==> src/rtl/fetch_pkg.sv <==
// Shared fetch-stage types and constants: state encoding, buffered entry layout,
// and the opcode values the decoder also depends on.
package fetch_pkg;

   localparam int INSTR_BYTES = 4;
   localparam int INSTR_W     = 32;

   localparam logic [6:0] OPC_LOAD   = 7'b0000011;
   localparam logic [6:0] OPC_STORE  = 7'b0100011;
   localparam logic [6:0] OPC_BRANCH = 7'b1100011;
   localparam logic [6:0] OPC_OP     = 7'b0110011;

   typedef enum logic [1:0] {
      FETCH = 2'd0,
      FLUSH = 2'd1,
      HALT  = 2'd2
   } fetch_state_t;

   typedef struct packed {
      logic [31:0] pc;
      logic [31:0] instr;
   } fetch_entry_t;

endpackage

==> src/rtl/fetch_fifo.sv <==
// Small shift-register FIFO: slot 0 is always the head, so the head is a plain
// register. Slots at or above count are kept at zero.
module fetch_fifo #(
   parameter int WIDTH = 64,
   parameter int DEPTH = 2,
   localparam int CW   = $clog2(DEPTH + 1)
) (
   input  logic             clk,
   input  logic             srst,
   input  logic             push,
   input  logic             pop,
   input  logic             flush,
   input  logic [WIDTH-1:0] push_data,
   output logic [CW-1:0]    count,
   output logic [WIDTH-1:0] head
);

   logic [CW-1:0] count_reg;
   logic [CW-1:0] wr_idx;

   // With a simultaneous pop the new entry lands one slot lower.
   assign wr_idx = count_reg - CW'(pop);

   genvar gi;
   generate
      for (gi = 0; gi < DEPTH; gi++) begin : gen_slot
         logic [WIDTH-1:0] slot_reg;
         logic [WIDTH-1:0] shift_in;

         if (gi == DEPTH - 1) begin : gen_top
            assign shift_in = '0;
         end else begin : gen_mid
            assign shift_in = gen_slot[gi+1].slot_reg;
         end

         always_ff @(posedge clk) begin
            if (srst || flush) begin
               slot_reg <= '0;
            end else if (push && (wr_idx == CW'(gi))) begin
               slot_reg <= push_data;
            end else if (pop) begin
               slot_reg <= shift_in;
            end
         end
      end
   endgenerate

   always_ff @(posedge clk) begin
      if (srst || flush) begin
         count_reg <= '0;
      end else begin
         count_reg <= count_reg + CW'(push) - CW'(pop);
      end
   end

   assign count = count_reg;
   assign head  = gen_slot[0].slot_reg;

endmodule

==> src/rtl/instr_fetch.sv <==
// Instruction fetch front end: req/ack memory side, small buffer, valid/ready decode side.
// Optional misaligned-redirect trap (HALT state, o_misalign) under FETCH_MISALIGN_TRAP_EN.
module instr_fetch
   import fetch_pkg::*;
#(
   parameter int              XLEN       = 32,
   parameter logic [XLEN-1:0] RESET_PC   = '0,
   parameter int              FIFO_DEPTH = 2
) (
   input  logic            i_clk,
   input  logic            i_rst,
   output logic            o_imem_req,
   output logic [XLEN-1:0] o_imem_addr,
   input  logic            i_imem_ack,
   input  logic [31:0]     i_imem_rdata,
   input  logic            i_redirect,
   input  logic [XLEN-1:0] i_redirect_pc,
   output logic            o_instr_valid,
   input  logic            i_instr_ready,
   output logic [31:0]     o_instr,
   output logic [XLEN-1:0] o_instr_pc,
   output logic [6:0]      o_opcode
`ifdef FETCH_MISALIGN_TRAP_EN
   ,
   output logic            o_misalign
`endif
);

   localparam int CW = $clog2(FIFO_DEPTH + 1);
   localparam int EW = XLEN + INSTR_W;

   fetch_state_t    state_reg, state_next;
   logic [XLEN-1:0] pc_reg, pc_next;
   logic [XLEN-1:0] target_reg, target_next;
   logic            req_reg, req_next;

   logic            push, pop;
   logic [CW-1:0]   fifo_count, count_next;
   logic [EW-1:0]   fifo_head;
   logic            head_valid;

   logic            ack_eff, hold;
   logic [XLEN-1:0] redir_eff, landing_pc;
   logic            redir_bad, target_bad;

`ifdef FETCH_MISALIGN_TRAP_EN
   assign redir_eff  = i_redirect_pc;
   assign redir_bad  = |i_redirect_pc[1:0];
   assign target_bad = |target_reg[1:0];
`else
   assign redir_eff  = i_redirect_pc & ~XLEN'(3);
   assign redir_bad  = 1'b0;
   assign target_bad = 1'b0;
`endif

   assign ack_eff    = req_reg & i_imem_ack;
   assign hold       = req_reg & ~i_imem_ack;
   assign head_valid = (fifo_count != '0);
   // A redirect cycle never consumes the (wrong-path) head.
   assign pop        = head_valid & i_instr_ready & ~i_redirect;

   always_comb begin
      state_next  = state_reg;
      pc_next     = pc_reg;
      target_next = target_reg;
      push        = 1'b0;
      landing_pc  = target_reg;

      case (state_reg)
         FETCH: begin
            if (i_redirect) begin
               if (hold) begin
                  state_next  = FLUSH;
                  target_next = redir_eff;
               end else begin
                  pc_next    = redir_eff;
                  state_next = redir_bad ? HALT : FETCH;
               end
            end else if (ack_eff) begin
               push    = 1'b1;
               pc_next = pc_reg + XLEN'(INSTR_BYTES);
            end
         end
         FLUSH: begin
            if (i_redirect) begin
               target_next = redir_eff;
               landing_pc  = redir_eff;
            end
            if (ack_eff) begin
               pc_next    = landing_pc;
               state_next = (i_redirect ? redir_bad : target_bad) ? HALT : FETCH;
            end
         end
         HALT: begin
            if (i_redirect) begin
               pc_next    = redir_eff;
               state_next = redir_bad ? HALT : FETCH;
            end
         end
         default: state_next = FETCH;
      endcase

      count_next = fifo_count + CW'(push) - CW'(pop);
      if (i_redirect) begin
         count_next = '0;
      end
      // Credit rule: only request when the returning word is guaranteed a slot.
      req_next = hold | ((state_next == FETCH) && (count_next < CW'(FIFO_DEPTH)));
   end

   always_ff @(posedge i_clk) begin
      if (i_rst) begin
         state_reg  <= FETCH;
         pc_reg     <= RESET_PC;
         target_reg <= RESET_PC;
         req_reg    <= 1'b0;
      end else begin
         state_reg  <= state_next;
         pc_reg     <= pc_next;
         target_reg <= target_next;
         req_reg    <= req_next;
      end
   end

   fetch_fifo #(
      .WIDTH (EW),
      .DEPTH (FIFO_DEPTH)
   ) u_fifo (
      .clk       (i_clk),
      .srst      (i_rst),
      .push      (push),
      .pop       (pop),
      .flush     (i_redirect),
      .push_data ({pc_reg, i_imem_rdata}),
      .count     (fifo_count),
      .head      (fifo_head)
   );

   assign o_imem_req    = req_reg;
   assign o_imem_addr   = pc_reg;
   assign o_instr_valid = head_valid;
   assign o_instr       = head_valid ? fifo_head[INSTR_W-1:0] : '0;
   assign o_instr_pc    = head_valid ? fifo_head[EW-1:INSTR_W] : '0;
   assign o_opcode      = head_valid ? fifo_head[6:0] : '0;

`ifdef FETCH_MISALIGN_TRAP_EN
   assign o_misalign = (state_reg == HALT);
`endif

endmodule

==> config.mk <==
export PLATFORM = asap7
export DESIGN_NAME = instr_fetch
export DESIGN_NICKNAME = d
export VERILOG_FILES = /design/src/rtl/fetch_pkg.sv /design/src/rtl/fetch_fifo.sv /design/src/rtl/instr_fetch.sv
export SDC_FILE = /design/constraint.sdc
export NUM_CORES = 1
export LEC_CHECK = 0
export BUFFER_PORTS_ARGS = -buffer_cell BUFx2_ASAP7_75t_R
export CAP_MARGIN = 20
export CORE_MARGIN = 1.2
export CORE_UTILIZATION = 53
export CORNER = TC
export DETAILED_ROUTE_END_ITERATION = 6
export MAX_ROUTING_LAYER = M5
export PLACE_DENSITY_LB_ADDON = 0.25
export SYNTH_ARGS = -nofsm -noshare
export SYNTH_HDL_FRONTEND = slang
export SYNTH_SLANG_ARGS = --single-unit
==> constraint.sdc <==
# times in ps, capacitances in fF
create_clock -name i_clk -period 380 [get_ports i_clk]
set_input_delay 38 -clock i_clk [delete_from_list [all_inputs] [get_ports i_clk]]
set_output_delay 38 -clock i_clk [all_outputs]
set_load 5 [all_outputs]
# Yosys cells after proc, flatten, opt, wreduce, memory -nomap -nowiden
# Index checks and enable logic that the tools add are counted.
[totals] reg_bits=197 out_inout_bits=105 word_cells=68
[op_classes] addsub=4 order_cmp=1 n_eq_ne=9 mux=26 bitwise=7 n_reduce_logical=14
[ops] cell="32-bit two-way mux" count=10
[ops] cell="64-bit two-way mux" count=4
[ops] cell="32-bit case mux with 3 select lines" count=1
[ops] cell="32-bit case mux with 2 select lines" count=1
[ops] cell="32-bit by 3-bit adder with 32-bit output, second input constant" count=1
[ops] cell="2-bit two-way mux" count=4
[ops] cell="2-bit != test, second input constant" count=4
[ops] cell="2-bit nonzero test" count=4
[ops] cell="7-bit two-way mux" count=1
[ops] cell="2-bit zero test" count=3
[ops] cell="3-bit != test, second input constant" count=2
[ops] cell="2-bit case mux with 3 select lines" count=1
[ops] cell="5-bit AND reduction" count=1
[ops] cell="1-bit bitwise AND" count=4
[ops] cell="2-bit by 1-bit equality test with 1-bit output, second input constant" count=2
[ops] cell="1-bit two-way mux" count=4
[ops] cell="2-bit by 1-bit subtractor with 2-bit output" count=2
[ops] cell="1-bit logical AND" count=3
[ops] cell="3-bit AND reduction" count=1
[ops] cell="3-bit nonzero test" count=1
[ops] cell="2-bit by 1-bit adder with 2-bit output" count=1
[ops] cell="2-bit equality test, second input constant" count=1
[ops] cell="2-bit less-than comparator, second input constant" count=1
[ops] cell="1-bit inverter" count=2
[ops] cell="2 further kinds" count=2

# Longest topological paths before layout
# Gate-level depths: netlist of run 1.
[depth] ltp_word=10 depth_mapped=9 depth_no_buf=7

# By module
# Synthesis of run 1 repeated with hierarchy kept, for this count alone.
[unflattened] hier_cells=1326 area_unflattened_um2=163.369
[by_module_without_submodules] mod="fetch_fifo" n_inst=1 cells_per_inst=729 area_each_um2=93.939 seq_area_each_um2=37.908
[by_module_without_submodules] mod="instr_fetch" n_inst=1 cells_per_inst=597 area_each_um2=69.430 seq_area_each_um2=19.537

# Worst setup path after synthesis of run 1
# OpenSTA, ideal clock, no wires.
[synth_timing] kind="flip-flop to flip-flop" startpoint="reg u_fifo.count_reg[0], in the netlist u_fifo.count[0]" endpoint="reg u_fifo.gen_slot[1].slot_reg[57]" t_arrival_ps=311.1 t_required_ps=358.5 setup_slack_ps=47.4 stages_incl_launch_ff=10 period_less_slack_ps=332.6 cell_sequence="DFFHQNx1 -> AND2x2 -> INVx2 -> AND3x2 -> AO22x1 -> AND2x2 -> BUFx2 -> BUFx2 -> OR3x1 -> AOI21x1"
[synth_via] elab_chain_cells=7 elab_cells_between_ends=8 classes_between="add/sub (1); eq/ne (1); mux (1); bitwise (2); reduce/logical (3)"
[synth_rtl] item="start: declaration" line="fetch_fifo.sv:18" text="logic [CW-1:0] count_reg;"
[synth_rtl] item="start signal: assignment" line="fetch_fifo.sv:52" text="count_reg <= count_reg + CW'(push) - CW'(pop);"
[synth_rtl] item="2-bit nonzero test (*)" line="instr_fetch.sv:58" text="assign head_valid = (fifo_count != '0);"
[synth_rtl] item="via o_instr_valid" line="instr_fetch.sv:18" text="output logic o_instr_valid,"
[synth_rtl] item="1-bit bitwise AND (*) (2 in a row)" line="instr_fetch.sv:60" text="assign pop = head_valid & i_instr_ready & ~i_redirect;"
[synth_rtl] item="2-bit by 1-bit subtractor with 2-bit output" line="fetch_fifo.sv:22" text="assign wr_idx = count_reg - CW'(pop);"
[synth_rtl] item="2-bit by 1-bit equality test with 1-bit output" line="fetch_fifo.sv:39" text="end else if (push && (wr_idx == CW'(gi))) begin"
[synth_rtl] item="1-bit logical AND" line="fetch_fifo.sv:39"
[synth_rtl] item="64-bit two-way mux or 2-bit nonzero test (tied branches)"
[synth_rtl] item="end signal: assignment" line="fetch_fifo.sv:40" text="slot_reg <= push_data;"
[synth_rtl] item="end signal: assignment" line="fetch_fifo.sv:42" text="slot_reg <= shift_in;"
[synth_rtl] item="end: declaration" line="fetch_fifo.sv:27" text="logic [WIDTH-1:0] slot_reg;"
# The timed path passes the listed nets; every way through them passes the cells marked *.
# A chain may end at the register's enable or synchronous reset.

# Worst setup path in the final report of run 1
[layout_timing] startpoint="reg u_fifo.count_reg[0], in the netlist u_fifo.count[0]" endpoint="out o_opcode[2]"
[layout_via] elab_chain_cells=2
[layout_rtl] item="2-bit nonzero test" line="instr_fetch.sv:58"
[layout_rtl] item="7-bit two-way mux" line="instr_fetch.sv:144" text="assign o_opcode = head_valid ? fifo_head[6:0] : '0;"
[layout_rtl] item="end: declaration" line="instr_fetch.sv:22" text="output logic [6:0] o_opcode"
# No other way between the ends.

==> results of run 1 <==
==> worst max-delay path: stages, from the launching register on <==
cell and delay, ps:
DFFHQNx1 71, AND2x2 36, BUFx6f 44, NOR2x1 30
BUFx2 35
==> routing by layer <==
layer | vias to the layer above | part of all wire [%] | track usage (%)
M7 | - | 0 | -
M6 | 0 | 0 | -
M5 | 0 | 2.9 | 2.44
M4 | 108 | 9.6 | 2.08
M3 | 734 | 48 | 22.4
M2 | 6476 | 39 | 25.6
M1 | 4859 | - | -
==> Yosys cell counts <==
cell type | n | area [um^2]
AND2x2 | 86 | 7.52
AND3x1 | 13 | 1.14
AND3x2 | 1 | 0.102
AND4x1 | 5 | 0.510
AO21x1 | 91 | 7.96
AO221x1 | 15 | 2.19
AO222x2 | 1 | 0.175
AO22x1 | 4 | 0.525
AO31x2 | 1 | 0.233
AO32x1 | 5 | 0.583
AOI211x1 | 2 | 0.350
AOI21x1 | 76 | 8.86
AOI221x1 | 5 | 1.02
AOI22x1 | 2 | 0.292
BUFx2 | 114 | 8.31
BUFx6f | 2 | 0.292
DFFHQNx1 | 197 | 57.4
INVx1 | 127 | 5.55
INVx2 | 2 | 0.117
NAND2x1 | 187 | 16.4
NAND3x1 | 2 | 0.321
NOR2x1 | 71 | 6.21
NOR3x1 | 3 | 0.481
OA211x2 | 124 | 14.5
OA21x2 | 18 | 1.84
OAI21x1 | 11 | 1.28
OAI22x1 | 2 | 0.292
OR2x2 | 10 | 0.875
OR3x1 | 90 | 7.87
OR3x2 | 1 | 0.102
OR4x1 | 18 | 1.84
OR5x1 | 6 | 0.700
XNOR2x2 | 13 | 2.08
XOR2x2 | 1 | 0.160
==> metrics by stage <==
step | setup slack (ps) | std cells | power, uW | util (%) | cell area (um^2)
floorplan | 47.4 | 1306 | 885 | - | 158
global placement | 43.1 | 1521 | 937 | 57.7 | 169
detailed placement | 42.6 | 1521 | 939 | 57.7 | 169
CTS | 4.17 | 1658 | 1480 | 62.4 | 183
global route | 10.9 | 1673 | 1510 | 62.8 | 184
finish | 27.2 | 1673 | 1480 | 62.8 | 184
==> where the power goes <==
group	switching [uW]	internal (uW)
Clock	253	288
Combinational	144	120
Sequential	24.2	649
Total	421	1060
==> what timing repair did <==
action / 4_1_cts / 5_1_grt
pin swaps: 0 / 0
endpoints found under the hold margin: 98 / 15
hold buffers: 105 / 15
endpoints found under the setup margin: 49 / 31
resized for setup: 2 / 2
==> cell type report <==
class | count | area, um^2 | area share, %
multi-input cells | 864 | 86.3 | 46.9
flip-flops and latches | 197 | 57.4 | 31.2
repair buffers | 325 | 24.7 | 13.4
inverters | 129 | 5.67 | 3.08
clock buffers | 22 | 4.87 | 2.65
well taps | 126 | 3.67 | 2.00
clock inverters | 10 | 1.37 | 0.744
==> cells by family after synthesis <==
family | share of synthesized area [%]
XOR/XNOR | 1.42
buffers and inverters | 9.03
AND/OR/NAND/NOR | 27.9
AO/OA/AOI/OAI | 25.3
flip-flops | 36.3
==> final timing paths <==
| kind | from | to | slack [ps] | cells past startpoint |
|---|---|---|---|---|
| setup / recovery | u_fifo.count[0] | o_opcode[2] | 27 | 4 |
| hold / removal | i_redirect_pc[24] | target_reg[24] | 3 | 3 |
| setup reg to reg | u_fifo.count[1] | u_fifo.head[28] | 33 | 6 |
| hold reg to reg | u_fifo.gen_slot[0].shift_in[36] | u_fifo.gen_slot[0].shift_in[36] | 65 | 2 |
==> flow_summary.yaml, run 1 <==
final_layout:
  fillers: 1574
  area_growth_pct: 16.5
  mostFrequentLayoutCells: "BUFx2 (292), DFFHQNx1 (197), NAND2x1 (187), INVx1 (127), OA211x2 (124)"
  diodes: 0
  final_common_cell: "BUFx2"
  nNetsFinal: 1603
  drive_above_1_share_pct: 39.8
grt:
  grt_pass1_wl_um: 5560
  grt_pass1_vias: 11156
  overflow: 0
  grt_usage_pct: 14.1
  grt_max_degree: 79
placement:
  port-buffer-count: 171
  place_hpwl_um: 2270
  gp_congestion: 0.608
floorplanning:
  start_util_pct: 53.9
  die_h_um: 19.7
  coreArea_um2: 293
  rows: 63
  pin_count: 174
  dieArea_um2: 387
  fp.dieW_um: 19.7
job:
  drv_cap: 0
sta:
  slew_headroom_pct: 40.6
  setup_viol: 0
  fmax_mhz: 2830
  hold_violations: 0
  period_minus_slack_ps: 353
  finalMaxSlewViolations: 0
  min_period_over_period_pct: 92.8
  tightest_slew_ps: 190
  hold_ws_ps: 2.82
  skew_ps: 6.52
  grt_setup_unrepaired: "no"
  setup_tns_ps: 0
clock_tree:
  clockBufferDepth: 2
  cts_buffers: 17
  clock-sinks: 197
  clkTransAtPathRegs_ps: 21
  clk_latency_ps: 86
  cts_tree: "built"
  h-tree-depth: 4
  cts-root-buf: "BUFx4"
  postCtsSetupBuffers: 0
drt:
  wl_m4_um: 336
  wl_um: 3490
  ant_nets: 0
  wl_m3_um: 1690
  drc_errors: 0
  wl_m2_um: 1370
  first_iter_violations: 318
  wl_per_cell_um: 2.09
  viasPerCell: 7.28
  first_pass_iters: 4
  vias: 12177
logic_synthesis:
  syn_inst: 1306
  ys_ff_latch: 197
  ys_seq_area_share_pct: 36.3
  synth_cell_types: 34
  yosysWarnings: 1
  syn-cell-area_um2: 158
  avgSynthCellArea_um2: 0.121
  syn_nets: 1375
worst_setup_path:
  cp_max_fo: 42
  path_class: "reg2out"
  required_ps: 342
  worst_ep_arrival_time_ps: 315
  cp-end-kind: "primary output"
  startpoint_type: "flop"
pwr:
  p_leak_uw: 0.174
  p_per_area_nw_per_um2: 8030
  vdd_drop_max_mv: 3.18
min_path:
  min_path_type: "in2reg"
run_status:
  status: "completed"
Power figures use the tool's default switching activity.
==> run 2: changes to the inputs <==
Settings changed: ABC_AREA set to 1.
==> run 2 against run 1 <==
  * Global-route usage fell by 0.95 points
  * Synthesized area rose by 5.8%
  * Final cell count rose by 6.6%
  * Worst hold slack improved by 2.5 ps
  * Critical path type unchanged
  * Largest cell class unchanged
==> flow_summary.yaml, run 2 <==
run_status:
  status: "completed"
sta:
  finalMaxSlewViolations: 0
  slew_headroom_pct: 40.3
  skew_ps: 6.57
  tightest_slew_ps: 191
  min_period_over_period_pct: 93.2
  setup_tns_ps: 0
  setup_viol: 0
  grt_setup_unrepaired: "no"
  period_minus_slack_ps: 354
  hold_ws_ps: 5.30
  hold_violations: 0
  fmax_mhz: 2820
clock_tree:
  postCtsSetupBuffers: 0
  cts-root-buf: "BUFx4"
  cts_buffers: 17
  clock-sinks: 197
  clkTransAtPathRegs_ps: 21
  clk_latency_ps: 87
  clockBufferDepth: 2
  cts_tree: "built"
  h-tree-depth: 4
logic_synthesis:
  syn-cell-area_um2: 167
  syn_nets: 1489
  synth_cell_types: 31
  avgSynthCellArea_um2: 0.118
  synthTopCellsByArea: "DFFHQNx1 (34%), NAND2x1 (9.9%), AOI21x1 (8.0%)"
  yosys.area.top_type: "DFFHQNx1"
  syn_inst: 1420
  ys_seq_area_share_pct: 34.3
  synth_most_common_cell: "DFFHQNx1"
  ys_ff_latch: 197
  netlist.area_leader.share_pct: 34.3
  yosysWarnings: 1
  synth_top_flop_cell: "DFFHQNx1"
  postSynth.asyncResetShare_pct: 0
  synth_common_cells: "DFFHQNx1 (197), NAND2x1 (190), INVx1 (152), NOR2x1 (142), AO21x1 (123)"
worst_setup_path:
  cp_max_fo: 63
  startpoint_type: "flop"
  worst_ep_arrival_time_ps: 316
  crit_start: "u_fifo.count[0]"
  path_class: "reg2out"
  reg2reg_depth: 8
  crit_end: "o_instr_pc[12]"
  reg2reg_to: "o_imem_addr[22]"
  r2r_start: "o_imem_addr[2]"
  required_ps: 342
  cp-end-kind: "primary output"
  r2r_slack_ps: 28
drt:
  first_iter_violations: 254
  ant_nets: 0
  wl_per_cell_um: 1.91
  vias: 12336
  viasPerCell: 6.92
  wl_um: 3410
  drc_errors: 0
  first_pass_iters: 4
final_layout:
  final_common_cell: "BUFx2"
  mostFrequentLayoutCells: "BUFx2 (288), DFFHQNx1 (197), NAND2x1 (190), INVx1 (149), NOR2x1 (142)"
  drive_above_1_share_pct: 36.0
  area_growth_pct: 15.4
  final_area_um2: 193
  diodes: 0
  nNetsFinal: 1709
  postLayoutCoreUtil_pct: 62.1
grt:
  grt_usage_pct: 13.1
  grt_pass1_wl_um: 5470
  overflow: 0
  grt_max_degree: 129
  grt_pass1_vias: 10982
pwr:
  p_int_uw: 1020
  vdd_drop_max_mv: 2.58
  p_per_area_nw_per_um2: 7650
  seqPwrFrac_pct: 46.1
  p_sw_uw: 455
  swShare_pct: 30.9
  p_leak_uw: 0.176
  clkPwrFrac_pct: 34.0
  combPwrFrac_pct: 19.9
floorplanning:
  die_h_um: 20.2
  pin_count: 174
  fp.dieW_um: 20.2
  rows: 65
  start_util_pct: 53.8
  coreArea_um2: 311
  dieArea_um2: 407
placement:
  port-buffer-count: 171
  post_dp_cell_area_um2: 178
  gp_congestion: 0.653
  place_hpwl_um: 2400
job:
  drv_cap: 0
min_path:
  min_path_type: "in2reg"
run 2: cell type report:
type	count	area, um^2
fillers	1710	118
multi-input cells	952	93.6
flip-flops and latches	197	57.4
repair buffers	315	24.5
inverters	157	7.09
clock buffers	20	4.13
well taps	130	3.79
clock inverters	12	2.32
run 2: layer usage:
metal | up-vias | wire length (um) | track usage, %
M7 | - | 0 | -
M3 | 589 | 1570 | 19.0
M1 | 5051 | - | -
M5 | 0 | 107 | 2.55
M6 | 0 | 0 | -
M4 | 109 | 286 | 2.41
M2 | 6587 | 1450 | 25.4
run 2: per-stage QoR:
| stage | setup WS, ps | total power (uW) | cells |
|---|---|---|---|
| 2_1_floorplan | 65.6 | 923 | 1420 |
| 3_3_place_gp | 31.4 | 975 | 1634 |
| 3_5_place_dp | 23.8 | 976 | 1634 |
| 4_1_cts | 1.27 | 1480 | 1779 |
| 5_1_grt | 9.27 | 1510 | 1783 |
| 6_report | 25.8 | 1480 | 1783 |
run 2: repair_timing:
item,in CTS,in global routing
hold buffers,113,4
resized for setup,2,2
endpoints found under the setup margin,3,3
hold endpoints to repair,115,4
run 2: worst min path at each step:
| stage | from | to | slack, ps | cells past startpoint |
|---|---|---|---|---|
| floorplan | i_imem_rdata[31] | u_fifo.gen_slot[0].shift_in[31] | 48 | 2 |
| global placement | target_reg[14] | target_reg[14] | 55 | 1 |
| detailed placement | target_reg[14] | target_reg[14] | 55 | 1 |
| CTS | i_redirect_pc[29] | target_reg[29] | 0.05 | 3 |
| global route | i_redirect_pc[14] | target_reg[14] | 0.8 | 5 |
| finish | i_redirect_pc[14] | target_reg[14] | 5 | 5 |
run 2: cell families after synthesis:
family	after synthesis	share of synthesized area [%]
buffers and inverters	271	9.67
xor gates and xnor gates	12	1.15
AOI/OAI and AO/OA	439	28.0
DFF	197	34.3
and+or+nand+nor	501	26.9
run 2: critical path, cell delays in order, from the launching register on:
cell and delay, ps:
DFFHQNx1 71, NAND2x2 21, BUFx6f 41, INVx1 35, NOR2x1 21, BUFx2 32
run 2: power groups by stage:
stage                     registers, uW  clock network [uW]  logic, uW
after floorplan                     695                   0        228
after global placement              704                   0        271
after detailed placement            704                   0        273
after CTS                           681                 505        293
after global routing                681                 522        309
final                               680                 501        294
==> run 3: changes to the inputs <==
Settings changed: CORE_ASPECT_RATIO set to 1.5, SLEW_MARGIN set to 20.
==> run 3 against run 2 <==
  * Maximum frequency down 1.7%
  * Global-route usage decreased by 0.30 points
  * Count of clock-buffer cells in the layout is 9 higher
  * Die area grew 0.43%
  * Non-clock buffer count down 27
  * Utilization is 0.15 points higher
  * First-iteration DRC count fell by 16%
  * Worst hold slack got worse by 2.7 ps
  * Worst setup slack got worse by 6.2 ps
==> flow_summary.yaml, run 3 (synthesis results as in run 2) <==
run_status:
  status: "completed"
floorplanning:
  coreArea_um2: 311
  dieArea_um2: 408
  rows: 80
  fp.dieW_um: 16.9
  pin_count: 174
  start_util_pct: 53.7
  die_h_um: 24.2
final_layout:
  fillers: 1679
  final_cells: 1786
  nNetsFinal: 1682
  mostFrequentLayoutCells: "BUFx2 (258), DFFHQNx1 (197), NAND2x1 (190), INVx1 (149), NOR2x1 (142)"
  multiInputGateArea_um2: 93.6
  area_growth_pct: 15.8
  drive_above_1_share_pct: 34.9
  final_common_cell: "BUFx2"
  diodes: 0
  final_area_um2: 194
  regArea_um2: 57.4
worst_setup_path:
  startpoint_type: "flop"
  crit_path_max_incr_delay_ps: 68
  cp-end-kind: "flop"
  worst_ep_arrival_time_ps: 421
  required_ps: 441
  cp_max_fo: 22
  slowest_stage: "DFFHQNx1"
  path_class: "reg2reg"
  crit_chain: "INVx1 -> NOR2x2 -> NAND2x2 -> AOI21x1 -> NAND2x2 -> INVx4 -> BUFx6f -> OR3x1 -> AOI21x1"
pwr:
  p_leak_uw: 0.181
  p_per_area_nw_per_um2: 8480
  vdd_drop_max_mv: 4.32
clock_tree:
  postCtsSetupBuffers: 0
  clkTransAtPathRegs_ps: 15
  cts_buffers: 17
  cts_tree: "built"
  clock-sinks: 197
  clk_latency_ps: 79
  clockBufferDepth: 2
  cts-root-buf: "BUFx8"
  h-tree-depth: 4
drt:
  wl_m3_um: 1660
  first_iter_violations: 213
  first_pass_iters: 4
  viasPerCell: 6.70
  wl_per_cell_um: 1.85
  drc_errors: 0
  wl_m4_um: 205
  wl_um: 3310
  vias: 11970
  ant_nets: 0
  wl_m2_um: 1330
sta:
  setup_tns_ps: 0
  tightest_slew_ps: 173
  setup_viol: 0
  hold_ws_ps: 2.60
  slew_headroom_pct: 45.8
  fmax_mhz: 2770
  finalMaxSlewViolations: 0
  min_period_over_period_pct: 94.8
  period_minus_slack_ps: 360
  skew_ps: 5.99
  grt_setup_unrepaired: "no"
  hold_violations: 0
placement:
  port-buffer-count: 171
  dpl.cell_count: 1671
  place_hpwl_um: 2430
  post_dp_cell_area_um2: 180
  gp_congestion: 0.594
job:
  drv_cap: 0
grt:
  grt_usage_pct: 12.8
  overflow: 0
  grt_pass1_wl_um: 5340
  grt_pass1_vias: 11079
  grt_max_degree: 129
min_path:
  min_path_type: "in2reg"
## run 3: cell count changes in the layout (fill, tap and decap cells not counted), moves of 3 or more
cell          before  now
BUFx10            18    3
BUFx16f            0   16
BUFx2            288  258
BUFx6f            12   18
CKINVDCx5p33       4    0
INVx5              3    0
## run 3: repair_timing
action | CTS | global route
hold buffers | 79 | 4
gates resized for setup | 1 | 2
endpoints found under the hold margin | 68 | 4
cloned | 0 | 0
endpoints found under the setup margin | 3 | 3
## run 3: power breakdown
| part | internal, uW | switching [uW] | total, uW | leakage, uW |
|---|---|---|---|---|
| clock network | 425 | 247 | 672 | 0.0121 |
| registers | 657 | 27.6 | 685 | 0.0436 |
| logic | 118 | 169 | 286 | 0.125 |
## run 3: cell type report
cell class              count  area share (%)
flip-flops and latches    197            29.6
clock inverters             3           0.113
clock buffers              29            3.96
well taps                 160            2.41
inverters                 157            3.66
multi-input cells         952            48.3
repair buffers            288            11.9
## run 3: worst max-delay path: cells and delay by family, from the launching register on
family | cells | cell delay [ps]
buffers and inverters | 3 | 114
and+or+nand+nor | 4 | 110
DFF | 1 | 68
AOI/OAI and AO/OA | 2 | 33
## run 3: path summary, 6_finish.rpt
path	slack [ps]	depth (start not counted)	endpoint	from
worst max register to register	20	9	u_fifo.gen_slot[0].shift_in[15]	state_reg[0]
worst min register to register	57	1	target_reg[14]	target_reg[14]
worst min-delay path	3	3	target_reg[16]	i_redirect_pc[16]
worst max-delay path	20	9	u_fifo.gen_slot[0].shift_in[15]	state_reg[0]
## run 3: per-stage QoR
step / util [%] / worst slack [ps] / total power [uW]
2_1_floorplan: - / 65.6 / 923
3_3_place_gp: 57.7 / 25.0 / 972
3_5_place_dp: 57.7 / 19.9 / 975
4_1_cts: 62.1 / 2.14 / 1650
5_1_grt: 62.2 / 5.00 / 1680
6_report: 62.2 / 19.6 / 1640
## run 3: layer usage
| metal | vias up | share of wire (%) | GRT usage, % |
|---|---|---|---|
| M1 | 4997 | - | - |
| M2 | 6420 | 40 | 22.1 |
| M3 | 455 | 50 | 20.7 |
| M4 | 98 | 6.2 | 2.17 |
| M5 | 0 | 3.3 | 2.84 |
| M6 | 0 | 0 | - |
| M7 | - | 0 | - |
